Note: the PDK is modified. The flow below ran on IHP SG13G2 with a modified .lib file, in which the cells' delays, pin capacitances and power were randomly rescaled. The results are therefore not those of the original IHP SG13G2. The other PDK files (.lef, .gds, wire RC) are unchanged.

File: config.mk
export PLATFORM = ihp-sg13g2
export DESIGN_NAME = cpi_pattern_tx
export DESIGN_NICKNAME = d
export VERILOG_FILES = /design/src/rtl/cpi_pattern_tx.sv
export SDC_FILE = /design/constraint.sdc
export NUM_CORES = 1
export LEC_CHECK = 0
export ABC_AREA = 1
export BUFFER_PORTS_ARGS = -buffer_cell sg13g2_buf_2
export CAP_MARGIN = 30
export CORE_AREA = 18 18 200 203
export DETAILED_ROUTE_END_ITERATION = 12
export DIE_AREA = 0 0 218 221
export GPL_TIMING_DRIVEN = 0
export LIB_FILES = /design/modified/sg13g2_stdcell_typ_1p20V_25C.lib
export SLEW_MARGIN = 20
export SYNTH_ARGS = -nofsm -noshare
export SYNTH_HDL_FRONTEND = slang
export SYNTH_SLANG_ARGS = --single-unit
File: constraint.sdc
create_clock -name clk_i -period 1.9 [get_ports clk_i]
set_clock_uncertainty 0.15 [all_clocks]
set_input_delay 0.38 -clock clk_i [delete_from_list [all_inputs] [get_ports clk_i]]
set_output_delay 0.38 -clock clk_i [all_outputs]
set_load 0.01 [all_outputs]
File: src/rtl/cpi_pattern_tx.sv
// cpi_pattern_tx: camera (CPI) pattern source.
// It generates a pixel clock, vsync, hsync and an 8-bit test pattern so that
// the on-chip camera receiver can be exercised without a real sensor.
// All frame outputs change on the system-clock edge where pclk falls. They
// stay stable across the following pclk rising edge, where the receiver samples.
module cpi_pattern_tx #(
    parameter int unsigned CLK_DIV     = 4,
    parameter int unsigned VSYNC_TICKS = 4,
    parameter int unsigned VBP_TICKS   = 2
) (
    input  logic        clk_i,
    input  logic        rst_ni,
    input  logic        en_i,
    input  logic [15:0] cfg_width_i,
    input  logic [15:0] cfg_height_i,
    input  logic [7:0]  cfg_hblank_i,
    input  logic [1:0]  cfg_pattern_i,
    output logic        cam_pclk_o,
    output logic        cam_vsync_o,
    output logic        cam_hsync_o,
    output logic [7:0]  cam_data_o,
    output logic        busy_o,
    output logic        frame_done_o,
    output logic [15:0] frame_cnt_o
);

    localparam int unsigned    DIV_W    = $clog2(CLK_DIV);
    localparam logic [DIV_W-1:0] DIV_LAST = DIV_W'(CLK_DIV - 1);
    localparam logic [DIV_W-1:0] DIV_HALF = DIV_W'(CLK_DIV / 2);
    localparam logic [15:0]      VS_LAST  = 16'(VSYNC_TICKS - 1);
    localparam logic [15:0]      VBP_LAST = 16'(VBP_TICKS - 1);

    // The end-of-frame step takes no time, so it has no state of its own.
    // It is carried out on the exit edge of the last HBLANK.
    typedef enum logic [2:0] {
        S_IDLE,
        S_VSYNC,
        S_VBP,
        S_LINE,
        S_HBLANK
    } state_t;

    state_t           state;
    logic [DIV_W-1:0] div_cnt;
    logic [DIV_W-1:0] div_next;
    logic             tick;
    logic [15:0]      cnt;
    logic [15:0]      col;
    logic [15:0]      row;
    logic [15:0]      w_q;
    logic [15:0]      h_q;
    logic [7:0]       hb_q;
    logic [1:0]       pat_q;
    logic [15:0]      w_eff;
    logic [15:0]      h_eff;
    logic [7:0]       hb_eff;

    // Pixel byte for a given pattern, column, row and frame count.
    function automatic logic [7:0] pixel(input logic [1:0]  pat,
                                         input logic [15:0] c,
                                         input logic [15:0] r,
                                         input logic [15:0] fcnt);
        logic [7:0] p;
        case (pat)
            2'd0:    p = c[7:0];
            2'd1:    p = r[7:0];
            2'd2:    p = (c[3] ^ r[3]) ? 8'hFF : 8'h00;
            default: p = c[7:0] + fcnt[7:0];
        endcase
        return p;
    endfunction

    // Divider next value, the tick strobe, and zero-size configuration mapped to 1.
    always_comb begin
        tick     = (div_cnt == DIV_LAST);
        div_next = tick ? '0 : div_cnt + 1'b1;
        w_eff    = (cfg_width_i  == '0) ? 16'd1 : cfg_width_i;
        h_eff    = (cfg_height_i == '0) ? 16'd1 : cfg_height_i;
        hb_eff   = (cfg_hblank_i == '0) ? 8'd1  : cfg_hblank_i;
    end

    // Free-running pixel-clock divider. pclk is low for the first half of each period.
    always_ff @(posedge clk_i or negedge rst_ni) begin
        if (!rst_ni) begin
            div_cnt    <= '0;
            cam_pclk_o <= 1'b0;
        end else begin
            div_cnt    <= div_next;
            cam_pclk_o <= (div_next >= DIV_HALF);
        end
    end

    // Frame sequencer with registered sync, data and status outputs. It advances only on ticks.
    always_ff @(posedge clk_i or negedge rst_ni) begin
        if (!rst_ni) begin
            state        <= S_IDLE;
            cnt          <= '0;
            col          <= '0;
            row          <= '0;
            w_q          <= '0;
            h_q          <= '0;
            hb_q         <= '0;
            pat_q        <= '0;
            cam_vsync_o  <= 1'b0;
            cam_hsync_o  <= 1'b0;
            cam_data_o   <= '0;
            busy_o       <= 1'b0;
            frame_done_o <= 1'b0;
            frame_cnt_o  <= '0;
        end else begin
            frame_done_o <= 1'b0;
            if (tick) begin
                case (state)
                    S_IDLE: begin
                        if (en_i) begin
                            state       <= S_VSYNC;
                            cnt         <= '0;
                            cam_vsync_o <= 1'b1;
                            busy_o      <= 1'b1;
                            w_q         <= w_eff;
                            h_q         <= h_eff;
                            hb_q        <= hb_eff;
                            pat_q       <= cfg_pattern_i;
                        end
                    end
                    S_VSYNC: begin
                        if (cnt == VS_LAST) begin
                            cnt         <= '0;
                            cam_vsync_o <= 1'b0;
                            if (VBP_TICKS == 0) begin
                                state       <= S_LINE;
                                col         <= '0;
                                row         <= '0;
                                cam_hsync_o <= 1'b1;
                                cam_data_o  <= pixel(pat_q, 16'd0, 16'd0, frame_cnt_o);
                            end else begin
                                state <= S_VBP;
                            end
                        end else begin
                            cnt <= cnt + 16'd1;
                        end
                    end
                    S_VBP: begin
                        if (cnt == VBP_LAST) begin
                            state       <= S_LINE;
                            cnt         <= '0;
                            col         <= '0;
                            row         <= '0;
                            cam_hsync_o <= 1'b1;
                            cam_data_o  <= pixel(pat_q, 16'd0, 16'd0, frame_cnt_o);
                        end else begin
                            cnt <= cnt + 16'd1;
                        end
                    end
                    S_LINE: begin
                        if (col == w_q - 16'd1) begin
                            state       <= S_HBLANK;
                            cnt         <= '0;
                            cam_hsync_o <= 1'b0;
                            cam_data_o  <= '0;
                        end else begin
                            col        <= col + 16'd1;
                            cam_data_o <= pixel(pat_q, col + 16'd1, row, frame_cnt_o);
                        end
                    end
                    S_HBLANK: begin
                        if (cnt == {8'h00, hb_q - 8'd1}) begin
                            cnt <= '0;
                            if (row != h_q - 16'd1) begin
                                state       <= S_LINE;
                                col         <= '0;
                                row         <= row + 16'd1;
                                cam_hsync_o <= 1'b1;
                                cam_data_o  <= pixel(pat_q, 16'd0, row + 16'd1, frame_cnt_o);
                            end else begin
                                frame_done_o <= 1'b1;
                                frame_cnt_o  <= frame_cnt_o + 16'd1;
                                if (en_i) begin
                                    state       <= S_VSYNC;
                                    cam_vsync_o <= 1'b1;
                                    w_q         <= w_eff;
                                    h_q         <= h_eff;
                                    hb_q        <= hb_eff;
                                    pat_q       <= cfg_pattern_i;
                                end else begin
                                    state  <= S_IDLE;
                                    busy_o <= 1'b0;
                                end
                            end
                        end else begin
                            cnt <= cnt + 16'd1;
                        end
                    end
                    default: begin
                        state       <= S_IDLE;
                        cam_vsync_o <= 1'b0;
                        cam_hsync_o <= 1'b0;
                        cam_data_o  <= '0;
                        busy_o      <= 1'b0;
                    end
                endcase
            end
        end
    end

endmodule

File: ihp-sg13g2_excerpts/config.mk
# From ihp-sg13g2/config.mk (excerpt)
# The design's config.mk overrides what is set with ?=.
export DONT_USE_CELLS += \
sg13g2_lgcp_1 \
sg13g2_sighold \
sg13g2_slgcp_1 \
sg13g2_dfrbp_2
export MIN_ROUTING_LAYER    ?= Metal2
export MAX_ROUTING_LAYER    ?= Metal5
File: ihp-sg13g2_excerpts/tech.lef
# From ihp-sg13g2/lef/sg13g2_tech.lef (excerpt)
LAYER Metal1
  TYPE ROUTING ;
  DIRECTION HORIZONTAL ;
  PITCH 0.42 ;
  WIDTH 0.16 ;
END Metal1
LAYER Metal2
  TYPE ROUTING ;
  DIRECTION VERTICAL ;
  PITCH 0.48 ;
  WIDTH 0.20 ;
END Metal2
LAYER Metal3
  TYPE ROUTING ;
  DIRECTION HORIZONTAL ;
  PITCH 0.42 ;
  WIDTH 0.20 ;
END Metal3
LAYER Metal4
  TYPE ROUTING ;
  DIRECTION VERTICAL ;
  PITCH 0.48 ;
  WIDTH 0.20 ;
END Metal4
LAYER Metal5
  TYPE ROUTING ;
  DIRECTION HORIZONTAL ;
  PITCH 0.42 ;
  WIDTH 0.20 ;
END Metal5
# From ihp-sg13g2/lef/sg13g2_stdcell.lef (excerpt)
SITE CoreSite
  CLASS CORE ;
  SIZE 0.48 BY 3.78 ;
END CoreSite
File: ihp-sg13g2_excerpts/setRC.tcl
# From ihp-sg13g2/setRC.tcl (excerpt)
# kohm/um and pF/um, for estimates until the routed wires are extracted.
set_layer_rc -layer Metal2 -resistance 2.53519E-03 -capacitance 1.69121E-04
set_layer_rc -layer Metal3 -resistance 1.54329E-03 -capacitance 1.82832E-04
set_layer_rc -layer Metal4 -resistance 6.31424E-04 -capacitance 1.66454E-04
set_layer_rc -layer Metal5 -resistance 6.84051E-04 -capacitance 8.57431E-05
set_wire_rc -signal -resistance 2.07259E-03 -capacitance 1.73072E-04
set_wire_rc -clock -resistance 2.48603E-03 -capacitance 1.44812E-04
File: ihp-sg13g2_excerpts/modified/cells.lib
/* modified .lib: these are not the original PDK's values */
/* An excerpt, not the whole library; the values are the modified ones that the flow read. Cells:
   for some kinds of gate, the type with the most instances after synthesis. Some cells of the worst
   setup path after synthesis are included. Some of that path's arcs have their delay table, with
   only the index points near the path's slews and loads. Of an arc's conditions, only those that
   set its delay on the path are kept. The other tables are samples, cut to their first index
   points. Everything else is left out. */
/* /design/modified/sg13g2_stdcell_typ_1p20V_25C.lib (modified) */
library (sg13g2_stdcell_typ_1p20V_25C) {
  delay_model : table_lookup;
  capacitive_load_unit (1,pf);
  leakage_power_unit : "1pW";
  time_unit : "1ns";
  voltage_unit : "1V";
  input_threshold_pct_fall : 50;
  input_threshold_pct_rise : 50;
  nom_voltage : 1.2;
  output_threshold_pct_fall : 50;
  output_threshold_pct_rise : 50;
  slew_lower_threshold_pct_fall : 20;
  slew_lower_threshold_pct_rise : 20;
  slew_upper_threshold_pct_fall : 80;
  slew_upper_threshold_pct_rise : 80;
  power_lut_template (POWER_7x7ds1) {
    variable_1 : input_transition_time;
    variable_2 : total_output_net_capacitance;
  }
  lu_table_template (TIMING_DELAY_7x7ds1) {
    variable_1 : input_net_transition;
    variable_2 : total_output_net_capacitance;
  }
  power_lut_template (passive_POWER_7x1ds1) {
    variable_1 : input_transition_time;
  }
  cell (sg13g2_a21oi_1) {
    area : 9.072;
    cell_leakage_power : 84.713;
    pin (Y) {
      direction : "output";
      function : "!((A1*A2)+B1)";
      timing () {
        related_pin : "A1";
        timing_sense : negative_unate;
        timing_type : combinational;
        cell_rise (TIMING_DELAY_7x7ds1) {
          index_1 ("0.0186, 0.0966");
          index_2 ("0.001, 0.0234, 0.039");
          values ( \
            "0.0473793, 0.18049, 0.271423", \
            "0.0733743, 0.213274, 0.304635" \
          );
        }
      }
    }
    pin (A1) {
      direction : "input";
      capacitance : 0.00210974;
    }
    pin (A2) {
      direction : "input";
      capacitance : 0.00213464;
    }
    pin (B1) {
      direction : "input";
      capacitance : 0.0020148;
    }
  }
  cell (sg13g2_and3_1) {
    area : 12.7008;
    cell_leakage_power : 134.929;
    pin (X) {
      direction : "output";
      function : "(A*B*C)";
      timing () {
        related_pin : "A";
        timing_sense : positive_unate;
        timing_type : combinational;
        cell_rise (TIMING_DELAY_7x7ds1) {
          index_1 ("0.0186, 0.0966");
          index_2 ("0.001, 0.0234");
          values ( \
            "0.0809104, 0.148957", \
            "0.10953, 0.178036" \
          );
        }
      }
    }
    pin (A) {
      direction : "input";
      capacitance : 0.00218072;
    }
    pin (B) {
      direction : "input";
      capacitance : 0.00216239;
    }
    pin (C) {
      direction : "input";
      capacitance : 0.00216933;
    }
  }
  cell (sg13g2_buf_16) {
    area : 45.36;
    pin (X) {
      direction : "output";
      function : "A";
      timing () {
        related_pin : "A";
        timing_sense : positive_unate;
        timing_type : combinational;
        cell_fall (TIMING_DELAY_7x7ds1) {
          index_1 ("0.0186, 0.0966");
          index_2 ("0.001, 0.3744");
          values ( \
            "0.0422923, 0.0868052", \
            "0.0671052, 0.112485" \
          );
        }
      }
    }
    pin (A) {
      direction : "input";
      capacitance : 0.0148334;
    }
  }
  cell (sg13g2_buf_2) {
    area : 9.072;
    cell_leakage_power : 156.129;
    pin (X) {
      direction : "output";
      function : "A";
    }
    pin (A) {
      direction : "input";
      capacitance : 0.00227876;
    }
  }
  cell (sg13g2_dfrbpq_1) {
    area : 48.9888;
    cell_leakage_power : 612.619;
    pin (Q) {
      direction : "output";
      function : "IQ";
      timing () {
        related_pin : "CLK";
        timing_sense : non_unate;
        timing_type : rising_edge;
        cell_fall (TIMING_DELAY_7x7ds1) {
          index_1 ("0.0186, 0.0966");
          index_2 ("0.001, 0.0234");
          values ( \
            "0.180513, 0.244668", \
            "0.224516, 0.288818" \
          );
        }
      }
    }
    pin (CLK) {
      direction : "input";
      capacitance : 0.00282507;
      internal_power () {
        rise_power (passive_POWER_7x1ds1) {
          index_1 ("0.0186, 0.0966");
          values ( \
            "0.0109363, 0.0105539" \
          );
        }
      }
    }
    pin (D) {
      direction : "input";
      capacitance : 0.00144801;
    }
    pin (RESET_B) {
      direction : "input";
      capacitance : 0.00518839;
    }
    ff (IQ,IQN) {
      clear : "RESET_B'";
      clocked_on : "CLK";
      next_state : "D";
    }
  }
  cell (sg13g2_inv_1) {
    area : 5.4432;
    cell_leakage_power : 45.3623;
    pin (Y) {
      direction : "output";
      function : "!(A)";
    }
    pin (A) {
      direction : "input";
      capacitance : 0.00200722;
    }
  }
  cell (sg13g2_inv_8) {
    area : 18.144;
    pin (Y) {
      direction : "output";
      function : "!(A)";
      timing () {
        related_pin : "A";
        timing_sense : negative_unate;
        timing_type : combinational;
        cell_fall (TIMING_DELAY_7x7ds1) {
          index_1 ("0.0186, 0.0966, 0.174");
          index_2 ("0.001, 0.1872");
          values ( \
            "0.0173714, 0.0788227", \
            "0.0338824, 0.128496", \
            "0.0422045, 0.165497" \
          );
        }
      }
    }
    pin (A) {
      direction : "input";
      capacitance : 0.0157155;
    }
  }
  cell (sg13g2_mux2_1) {
    area : 18.144;
    cell_leakage_power : 179.827;
    pin (X) {
      direction : "output";
      function : "(!S*A0)+(S*A1)";
      timing () {
        related_pin : "A0";
        timing_sense : positive_unate;
        timing_type : combinational;
        cell_rise (TIMING_DELAY_7x7ds1) {
          index_1 ("0.0186, 0.0966, 0.174");
          index_2 ("0.001, 0.0234, 0.039");
          values ( \
            "0.0598771, 0.1134, 0.147043", \
            "0.0867929, 0.140568, 0.174284", \
            "0.105109, 0.159561, 0.193385" \
          );
        }
      }
    }
    pin (A0) {
      direction : "input";
      capacitance : 0.00208541;
    }
    pin (A1) {
      direction : "input";
      capacitance : 0.00216346;
    }
    pin (S) {
      direction : "input";
      capacitance : 0.00378773;
    }
  }
  cell (sg13g2_nand2_1) {
    area : 7.2576;
    cell_leakage_power : 85.3079;
    pin (Y) {
      direction : "output";
      function : "!(A*B)";
    }
    pin (A) {
      direction : "input";
      capacitance : 0.00291479;
    }
    pin (B) {
      direction : "input";
      capacitance : 0.0030079;
    }
  }
  cell (sg13g2_nand3_1) {
    area : 9.072;
    pin (Y) {
      direction : "output";
      function : "!(A*B*C)";
      timing () {
        related_pin : "A";
        timing_sense : negative_unate;
        timing_type : combinational;
        cell_fall (TIMING_DELAY_7x7ds1) {
          index_1 ("0.0186, 0.0966, 0.174");
          index_2 ("0.001, 0.0234");
          values ( \
            "0.0478833, 0.196465", \
            "0.0756685, 0.236618", \
            "0.0933402, 0.275039" \
          );
        }
      }
    }
    pin (A) {
      direction : "input";
      capacitance : 0.00290857;
    }
    pin (B) {
      direction : "input";
      capacitance : 0.00303958;
    }
    pin (C) {
      direction : "input";
      capacitance : 0.00300896;
    }
  }
  cell (sg13g2_nor2_1) {
    area : 7.2576;
    cell_leakage_power : 69.6557;
    pin (Y) {
      direction : "output";
      function : "!(A+B)";
      internal_power () {
        related_pin : "B";
        rise_power (POWER_7x7ds1) {
          index_1 ("0.0186, 0.0966");
          index_2 ("0.001, 0.0234, 0.039");
          values ( \
            "0.00165321, 0.00196243, 0.00196429", \
            "0.00159147, 0.00177497, 0.00180125" \
          );
        }
      }
    }
    pin (A) {
      direction : "input";
      capacitance : 0.0022501;
    }
    pin (B) {
      direction : "input";
      capacitance : 0.0021601;
    }
  }
  cell (sg13g2_nor2_2) {
    area : 10.8864;
    pin (Y) {
      direction : "output";
      function : "!(A+B)";
      timing () {
        related_pin : "B";
        timing_sense : negative_unate;
        timing_type : combinational;
        cell_rise (TIMING_DELAY_7x7ds1) {
          index_1 ("0.0186, 0.0966");
          index_2 ("0.001, 0.0234");
          values ( \
            "0.0245381, 0.0784606", \
            "0.0407521, 0.105261" \
          );
        }
        cell_fall (TIMING_DELAY_7x7ds1) {
          index_1 ("0.0186, 0.0966, 0.174");
          index_2 ("0.001, 0.0234");
          values ( \
            "0.0156081, 0.0376122", \
            "0.0305203, 0.0687693", \
            "0.0383796, 0.0891626" \
          );
        }
      }
    }
    pin (A) {
      direction : "input";
      capacitance : 0.00429446;
    }
    pin (B) {
      direction : "input";
      capacitance : 0.0041472;
    }
  }
  cell (sg13g2_o21ai_1) {
    area : 9.072;
    cell_leakage_power : 79.7832;
    pin (Y) {
      direction : "output";
      function : "!((A1+A2)*B1)";
      timing () {
        related_pin : "A1";
        timing_sense : negative_unate;
        timing_type : combinational;
        cell_rise (TIMING_DELAY_7x7ds1) {
          index_1 ("0.0186, 0.0966, 0.174");
          index_2 ("0.001, 0.0234, 0.039");
          values ( \
            "0.0601573, 0.201264, 0.297886", \
            "0.0858135, 0.230429, 0.327305", \
            "0.102496, 0.255389, 0.352619" \
          );
        }
      }
    }
    pin (A1) {
      direction : "input";
      capacitance : 0.00246123;
    }
    pin (A2) {
      direction : "input";
      capacitance : 0.00243864;
    }
    pin (B1) {
      direction : "input";
      capacitance : 0.00234303;
    }
  }
  cell (sg13g2_xnor2_1) {
    area : 14.5152;
    cell_leakage_power : 190.872;
    pin (Y) {
      direction : "output";
      function : "!(A^B)";
      timing () {
        related_pin : "B";
        timing_sense : positive_unate;
        timing_type : combinational;
        when : "A";
        cell_rise (TIMING_DELAY_7x7ds1) {
          index_1 ("0.0186, 0.0966, 0.174");
          index_2 ("0.001, 0.0234, 0.039");
          values ( \
            "0.0415239, 0.0822866, 0.108399", \
            "0.0612019, 0.102884, 0.129239", \
            "0.0742242, 0.116451, 0.142933" \
          );
        }
      }
      internal_power () {
        related_pin : "B";
        rise_power (POWER_7x7ds1) {
          index_1 ("0.0186, 0.0966, 0.174");
          index_2 ("0.001, 0.0234");
          values ( \
            "0.00994333, 0.009902", \
            "0.00952184, 0.0097189", \
            "0.00952881, 0.00973633" \
          );
        }
      }
    }
    pin (A) {
      direction : "input";
      capacitance : 0.00416012;
    }
    pin (B) {
      direction : "input";
      capacitance : 0.00376535;
    }
  }
}
# results with the modified .lib
Word level (Yosys, flattened, before mapping)
Cells that the tools add are included.
{"block": "word_totals", "wordCells": 146, "regBits": 124, "input_bits": 45}
{"block": "op_classes", "n_lt_le_gt_ge": 1, "n_addsub": 9, "n_eq_ne": 21, "n_reduce_logical": 23, "bitwise_logic": 5, "n_mux": 71}
{"operator": "$mux 16", "count": 19}
{"operator": "$pmux 16 s2", "count": 3}
{"operator": "$mux 8", "count": 11}
{"operator": "$pmux 16 s5", "count": 1}
{"operator": "$add 16x1->16 const B", "count": 4}
{"operator": "$pmux 16 s3", "count": 1}
{"operator": "$pmux 8 s3", "count": 2}
{"operator": "$logic_not 16->1", "count": 2}
{"operator": "$pmux 8 s4", "count": 1}
{"operator": "$sub 16x1->16 const B", "count": 2}
{"operator": "$reduce_and 6->1", "count": 4}
{"operator": "$ne 2x2->1 const B", "count": 9}
{"operator": "$mux 1", "count": 17}
{"operator": "$eq 16x1->1 const B", "count": 1}
{"operator": "$eq 16x16->1", "count": 1}
{"operator": "$eq 16x2->1 const B", "count": 1}
{"operator": "$eq 16x8->1", "count": 1}
{"operator": "$ne 16x16->1", "count": 1}
{"operator": "$pmux 8 s2", "count": 1}
{"operator": "$mux 3", "count": 5}
{"operator": "$pmux 3 s5", "count": 1}
{"operator": "$reduce_and 5->1", "count": 3}
{"operator": "$reduce_and 4->1", "count": 3}
{"operator": "$mux 2", "count": 5}
{"operator": "22 further kinds", "count": 31}

Depth between registers and ports, before layout
{"block": "logic_depth", "depth_word": 6, "mapped_depth": 25, "ltp_nobuf": 22}

Worst setup path after synthesis
Ideal clock, no wire load.
{"block": "synth_timing", "kind": "register to register", "from": "register w_q[0]", "to": "register cnt[13]", "t_arrival_ns": 1.399, "setup_time_ns": 0.136, "path_stages_with_launch": 20, "n_path_buf": 2, "setup_slack_ns": 0.216, "required_time_ns": 1.614, "path_cell_list": "dfrbpq_1 -> nor3_2 -> nand3_1 -> nor3_2 -> nand3_1 -> nor4_2 -> nand2b_2 -> nor3_2 -> xnor2_1 -> nand2_2 -> nor2_2 -> nor2_2 -> nor2b_2 -> inv_4 -> nor2_2 -> buf_8 -> inv_8 -> buf_16 -> nor2_2 -> nor2_2"}
{"block": "synth_between", "elab_chain_len": 4}
{"item": "start, declared", "line": "50", "source": "logic [15:0] w_q;"}
{"item": "start signal, assigned", "line": "120", "source": "w_q <= w_eff;"}
{"item": "start signal, assigned", "line": "181", "source": "w_q <= w_eff;"}
{"item": "$sub 16x1->16", "line": "156", "source": "if (col == w_q - 16'd1) begin"}
{"item": "$eq 16x16->1", "line": "156"}
{"item": "$ne 2x2->1 (no line)"}
{"item": "$reduce_and 4->1 (no line)"}
{"item": "end signal, assigned", "line": "140", "source": "cnt <= cnt + 16'd1;"}
{"item": "end signal, assigned", "line": "152", "source": "cnt <= cnt + 16'd1;"}
{"item": "end signal, assigned", "line": "191", "source": "cnt <= cnt + 16'd1;"}
{"item": "end, declared", "line": "47", "source": "logic [15:0] cnt;"}
No other way between the ends.
A chain may end at the register's enable or synchronous reset.

Worst setup path in the final report
{"block": "layout_timing", "from": "register h_q[2]", "to": "register col[14]"}
{"block": "layout_between", "elab_chain_len": 4}
{"item": "start, declared", "line": "51", "source": "logic [15:0] h_q;"}
{"item": "start signal, assigned", "line": "101", "source": "h_q <= '0;"}
{"item": "start signal, assigned", "line": "121", "source": "h_q <= h_eff;"}
{"item": "start signal, assigned", "line": "182", "source": "h_q <= h_eff;"}
{"item": "$sub 16x1->16", "line": "169", "source": "if (row != h_q - 16'd1) begin"}
{"item": "$ne 16x16->1", "line": "169"}
{"item": "$ne 2x2->1 (no line)"}
{"item": "$reduce_and 6->1 (no line)"}
{"item": "end signal, assigned", "line": "162", "source": "col <= col + 16'd1;"}
{"item": "end, declared", "line": "48", "source": "logic [15:0] col;"}
No other way between the ends.

Use of the excerpt's cells after synthesis
{"cell": "nor2_1", "count": 272, "total_area_um2": 1974.1}
{"cell": "dfrbpq_1", "count": 123, "total_area_um2": 6025.6}
{"cell": "inv_1", "count": 120, "total_area_um2": 653.2}
{"cell": "xnor2_1", "count": 91, "total_area_um2": 1320.9}
{"cell": "nand2_1", "count": 55, "total_area_um2": 399.2}
{"cell": "a21oi_1", "count": 43, "total_area_um2": 390.1}
{"cell": "nor2_2", "count": 39, "total_area_um2": 424.6}
{"cell": "mux2_1", "count": 23, "total_area_um2": 417.3}
{"cell": "buf_2", "count": 10, "total_area_um2": 90.7}
{"cell": "nand3_1", "count": 8, "total_area_um2": 72.6}
{"cell": "o21ai_1", "count": 3, "total_area_um2": 27.2}
{"cell": "inv_8", "count": 2, "total_area_um2": 36.3}
{"cell": "and3_1", "count": 2, "total_area_um2": 25.4}
{"cell": "buf_16", "count": 1, "total_area_um2": 45.4}
{"cell": "other types (20)", "count": 259, "total_area_um2": 2810.4}
{"cell": "total", "count": 1051, "total_area_um2": 14712.9}

Cell delays on the worst setup path before layout
Ideal clock, no wire load.
{"block": "synth_path_start", "kind": "register to register", "launch_clk_at_ns": 0.0000}
{"cell": "dfrbpq_1", "pins": "CLK -> Q", "edge_in_out": "rise -> fall", "in_slew_ns": 0.0000, "fanout": 5, "load_cap_pF": 0.0140, "arc_delay_ns": 0.2072, "out_arrival_ns": 0.2072}
{"cell": "nor3_2", "pins": "A -> Y", "edge_in_out": "fall -> rise", "in_slew_ns": 0.0606, "fanout": 3, "load_cap_pF": 0.0097, "arc_delay_ns": 0.0966, "out_arrival_ns": 0.3039}
{"cell": "nand3_1", "pins": "A -> Y", "edge_in_out": "rise -> fall", "in_slew_ns": 0.0790, "fanout": 2, "load_cap_pF": 0.0078, "arc_delay_ns": 0.1170, "out_arrival_ns": 0.4209}
{"cell": "nor3_2", "pins": "C -> Y", "edge_in_out": "fall -> rise", "in_slew_ns": 0.1043, "fanout": 3, "load_cap_pF": 0.0125, "arc_delay_ns": 0.0986, "out_arrival_ns": 0.5195}
{"cell": "nand3_1", "pins": "A -> Y", "edge_in_out": "rise -> fall", "in_slew_ns": 0.0980, "fanout": 2, "load_cap_pF": 0.0077, "arc_delay_ns": 0.1243, "out_arrival_ns": 0.6438}
{"cell": "nor4_2", "pins": "D -> Y", "edge_in_out": "fall -> rise", "in_slew_ns": 0.1069, "fanout": 2, "load_cap_pF": 0.0096, "arc_delay_ns": 0.1116, "out_arrival_ns": 0.7554}
{"cell": "nand2b_2", "pins": "B -> Y", "edge_in_out": "rise -> fall", "in_slew_ns": 0.1176, "fanout": 2, "load_cap_pF": 0.0078, "arc_delay_ns": 0.0770, "out_arrival_ns": 0.8324}
{"cell": "nor3_2", "pins": "C -> Y", "edge_in_out": "fall -> rise", "in_slew_ns": 0.0574, "fanout": 1, "load_cap_pF": 0.0038, "arc_delay_ns": 0.0558, "out_arrival_ns": 0.8882}
{"cell": "xnor2_1", "pins": "B -> Y", "edge_in_out": "rise -> rise", "in_slew_ns": 0.0524, "fanout": 1, "load_cap_pF": 0.0060, "arc_delay_ns": 0.0593, "out_arrival_ns": 0.9474}
{"cell": "nand2_2", "pins": "B -> Y", "edge_in_out": "rise -> fall", "in_slew_ns": 0.0513, "fanout": 1, "load_cap_pF": 0.0043, "arc_delay_ns": 0.0558, "out_arrival_ns": 1.0032}
{"cell": "nor2_2", "pins": "A -> Y", "edge_in_out": "fall -> rise", "in_slew_ns": 0.0343, "fanout": 4, "load_cap_pF": 0.0109, "arc_delay_ns": 0.0586, "out_arrival_ns": 1.0618}
{"cell": "nor2_2", "pins": "B -> Y", "edge_in_out": "rise -> fall", "in_slew_ns": 0.0527, "fanout": 6, "load_cap_pF": 0.0166, "arc_delay_ns": 0.0424, "out_arrival_ns": 1.1042}
{"cell": "nor2b_2", "pins": "A -> Y", "edge_in_out": "fall -> rise", "in_slew_ns": 0.0324, "fanout": 1, "load_cap_pF": 0.0080, "arc_delay_ns": 0.0439, "out_arrival_ns": 1.1481}
{"cell": "inv_4", "pins": "A -> Y", "edge_in_out": "rise -> fall", "in_slew_ns": 0.0419, "fanout": 6, "load_cap_pF": 0.0164, "arc_delay_ns": 0.0346, "out_arrival_ns": 1.1827}
{"cell": "nor2_2", "pins": "B -> Y", "edge_in_out": "fall -> rise", "in_slew_ns": 0.0247, "fanout": 1, "load_cap_pF": 0.0076, "arc_delay_ns": 0.0419, "out_arrival_ns": 1.2245}
{"cell": "buf_8", "pins": "A -> X", "edge_in_out": "rise -> rise", "in_slew_ns": 0.0414, "fanout": 8, "load_cap_pF": 0.0369, "arc_delay_ns": 0.0543, "out_arrival_ns": 1.2788}
{"cell": "inv_8", "pins": "A -> Y", "edge_in_out": "rise -> fall", "in_slew_ns": 0.0219, "fanout": 3, "load_cap_pF": 0.0188, "arc_delay_ns": 0.0241, "out_arrival_ns": 1.3029}
{"cell": "buf_16", "pins": "A -> X", "edge_in_out": "fall -> fall", "in_slew_ns": 0.0155, "fanout": 10, "load_cap_pF": 0.0404, "arc_delay_ns": 0.0460, "out_arrival_ns": 1.3489}
{"cell": "nor2_2", "pins": "B -> Y", "edge_in_out": "fall -> rise", "in_slew_ns": 0.0157, "fanout": 1, "load_cap_pF": 0.0043, "arc_delay_ns": 0.0317, "out_arrival_ns": 1.3806}
{"cell": "nor2_2", "pins": "B -> Y", "edge_in_out": "rise -> fall", "in_slew_ns": 0.0294, "fanout": 1, "load_cap_pF": 0.0015, "arc_delay_ns": 0.0182, "out_arrival_ns": 1.3988}
{"block": "synth_path_end", "t_arrival_ns": 1.3988, "required_time_ns": 1.6144, "setup_slack_ns": 0.2156}

# results with the modified .lib
==> flow_metrics.env <==
export IMPL_status="finished, violations left"
export IMPL_violations="fanout limit, setup timing"
export IMPL_ys_warn_count=1
export IMPL_num_vias=7420
export IMPL_track_usage=0.0858
export IMPL_fill_cells=1699
export IMPL_ant_nets=0
export IMPL_die_area_mm2=0.0482
export IMPL_dr_wl_metal4_um=1000
export IMPL_routed_wl_um=32500
export IMPL_ys_ff_latch=123
export IMPL_via_per_inst=5.73
export IMPL_drv_fanout=1
export IMPL_route_detailed_drc=0
export IMPL_clk_path_buf_depth=3
export IMPL_slew_headroom=0.852
export IMPL_min_period_ns=2.00
export IMPL_taps=0
export IMPL_syn_nets=1096
export IMPL_crit_type="reg2reg"
export IMPL_fmax_ghz=0.500
export IMPL_area_growth_pct=34.5
export IMPL_setup_viol=108
export IMPL_leakagePower_uw=0.999
export IMPL_instances_no_fill=1295
export IMPL_gr_total_overflow=0
export IMPL_seqCellArea_mm2=0.00605
export IMPL_drive_gt1_frac=0.381
export IMPL_cp_arrival_ns=1.94
export IMPL_design_area_mm2=0.0198
export IMPL_drt_iter0_drc=450
export IMPL_yosysTopAreaCell="dfrbpq_1"
export IMPL_vdd_drop_max_mv=7.09
export IMPL_rsz0062_at_grt="yes"
export IMPL_cts_root_buf="buf_8"
export IMPL_io_buffers=73
export IMPL_crit_required_ns=1.84
export IMPL_timing_final_crit_share=1.05
export IMPL_cp_max_fo=8
export IMPL_final_hold_violation_count=0
export IMPL_synth_top_cell_area_share=0.410
export IMPL_critPathCaptureType="flop"
export IMPL_htreeDepth=5
export IMPL_grt_start_max_net_pins=17
export IMPL_first_pass_iters=4
export IMPL_hp_class="reg2reg"
export IMPL_fp_dieW_um=218
export IMPL_clk_latency_ns=0.22
export IMPL_diodes=0
export IMPL_layout_commonest_cell="nor2_2"
export IMPL_tightest_slew_ns=0.372
export IMPL_start_util=0.447
export IMPL_io_pin_count=74
export IMPL_antenna_found_initial=0
export IMPL_multiInputGateArea_mm2=0.00819
export IMPL_grt_pass1_vias=7300
export IMPL_dpl_hpwl_um=23200
export IMPL_avgSynthCellArea_um2=14.0
export IMPL_cts_buffers=49
export IMPL_yosys_cell_types_count=34
export IMPL_syn_area_mm2=0.0147
export IMPL_synth_cells=1051
export IMPL_wl_per_cell_um=25.1
export IMPL_dp_cells=1164
export IMPL_metal2Wirelength_um=17600
export IMPL_drv_cap=0
export IMPL_nNetsFinal=1337
export IMPL_num_rows=48
export IMPL_core_area_mm2=0.0329
export IMPL_seq_area_frac_synth=0.410
export IMPL_clk_pin_slew_ns=0.02
export IMPL_grt_pass1_wl_um=47800
export IMPL_maxSlewViolCount=0
export IMPL_cts_sinks=123
export IMPL_dpl_cell_area_mm2=0.0157
export IMPL_cts_tree="done"
export IMPL_wl_metal3_um=13800
export IMPL_synthTopCellsByArea="dfrbpq_1 (41%), nor2_1 (13%), xnor2_1 (9.0%)"
export IMPL_startpoint_type="flop"
export IMPL_setup_ws_ns=-0.0988
export IMPL_gp_congestion=0.501
export IMPL_layout_common_cells="nor2_2 (157), nor2_1 (154), dfrbpq_1 (108)"
export IMPL_die_h_um=221
export IMPL_power_density_mw_per_mm2=596
export IMPL_finalSetupTns_ns=-5.35
export IMPL_hold_buffers=0
logic make-up (layout without fill, tap and decap cells):
| group | after synthesis | in the layout | synth area share |
|---|---|---|---|
| flip-flops | 123 | 123 | 0.410 |
| XOR/XNOR | 104 | 104 | 0.103 |
| AO/OA/AOI/OAI | 54 | 54 | 0.0355 |
| buffers and inverters | 166 | 410 | 0.0826 |
| multiplexers | 23 | 23 | 0.0284 |
| AND/OR/NAND/NOR | 581 | 581 | 0.341 |
flip-flops by register name, indices dropped and copies added, names as in the netlist, 2 cells and up:
signal	cells
hb_q	8
w_q	16
cam_data_o	8
h_q	16
col	16
cnt	16
row	16
pat_q	2
frame_cnt_o	16
state	3
final timing paths:
| path | end | from | slack (ns) | depth (start not counted) |
|---|---|---|---|---|
| worst max-delay path | col[14]$_DFFE_PN0P_ | h_q[2]$_DFFE_PN0P_ | -0.1 | 21 |
| worst min-delay path | cam_pclk_o$_DFF_PN0_ | div_cnt[0]$_DFF_PN0_ | 0.13 | 1 |
| worst max register to register | col[14]$_DFFE_PN0P_ | h_q[2]$_DFFE_PN0P_ | -0.1 | 21 |
| worst min register to register | cam_pclk_o$_DFF_PN0_ | div_cnt[0]$_DFF_PN0_ | 0.13 | 1 |
| max in group asynchronous | cam_data_o[2]$_DFFE_PN0P_ | rst_ni | 0.84 | 4 |
| min in group asynchronous | w_q[14]$_DFFE_PN0P_ | rst_ni | 0.30 | 2 |
stage by stage:
step	setup WS (ns)	utilization	hold WS (ns)	total power [uW]
after global routing	-0.233	0.601	0.120	12400
final	-0.0988	0.601	0.134	11800
after detailed placement	-0.303	0.476	0.132	7890
after CTS	-0.0344	0.545	0.130	11500
after global placement	-0.0738	0.467	0.125	7770
after floorplan	0.216	-	0.115	7100
power by group:
group / total, uW / internal [uW] / switching [uW]
registers: 5270 / 4750 / 514
logic: 3120 / 1560 / 1560
clock network: 3410 / 2450 / 959
total: 11800 / 8760 / 3030
Yosys cell counts (all sizes together):
master,instances
a21oi,43
a221oi,5
a22oi,3
and2,1
and3,2
buf,33
dfrbpq,123
inv,133
mux2,23
nand2,71
nand2b,6
nand3,8
nand3b,1
nand4,4
nor2,311
nor2b,49
nor3,100
nor4,28
o21ai,3
xnor2,91
xor2,13
layer usage:
metal	GRT usage	part of all wire	vias to the layer above
Metal5	0	0.0017	-
Metal4	0.00149	0.031	6
Metal3	0.137	0.43	155
Metal2	0.214	0.54	3358
Metal1	-	-	3901
timing repair:
| action | CTS | global route |
|---|---|---|
| pin swaps | 38 | 68 |
| setup buffers | 47 | 34 |
| resized for setup | 78 | 261 |
| endpoints found under the setup margin | 113 | 121 |
area by class of cell:
type / instances / share of cell area
multi-input cells: 762 / 0.414
flip-flops and latches: 123 / 0.306
repair buffers: 193 / 0.120
clock buffers: 54 / 0.0797
inverters: 133 / 0.0448
plain buffers: 30 / 0.0359
critical path, cell delays in order (launching register included):
cell	delay, ns
dfrbpq_2	0.22
nor3_2	0.12
nand2_2	0.09
nor4_2	0.10
nand2_2	0.08
nor3_2	0.11
nand2_2	0.08
nor4_2	0.10
buf_1	0.07
nand2_1	0.06
xor2_1	0.08
nand2_2	0.09
nor3_2	0.10
buf_2	0.07
nor2_2	0.03
inv_4	0.03
buf_1	0.04
nor2_2	0.04
buf_8	0.05
buf_16	0.05
nor2_2	0.06
nor2_2	0.04
Power figures use the tool's default switching activity.
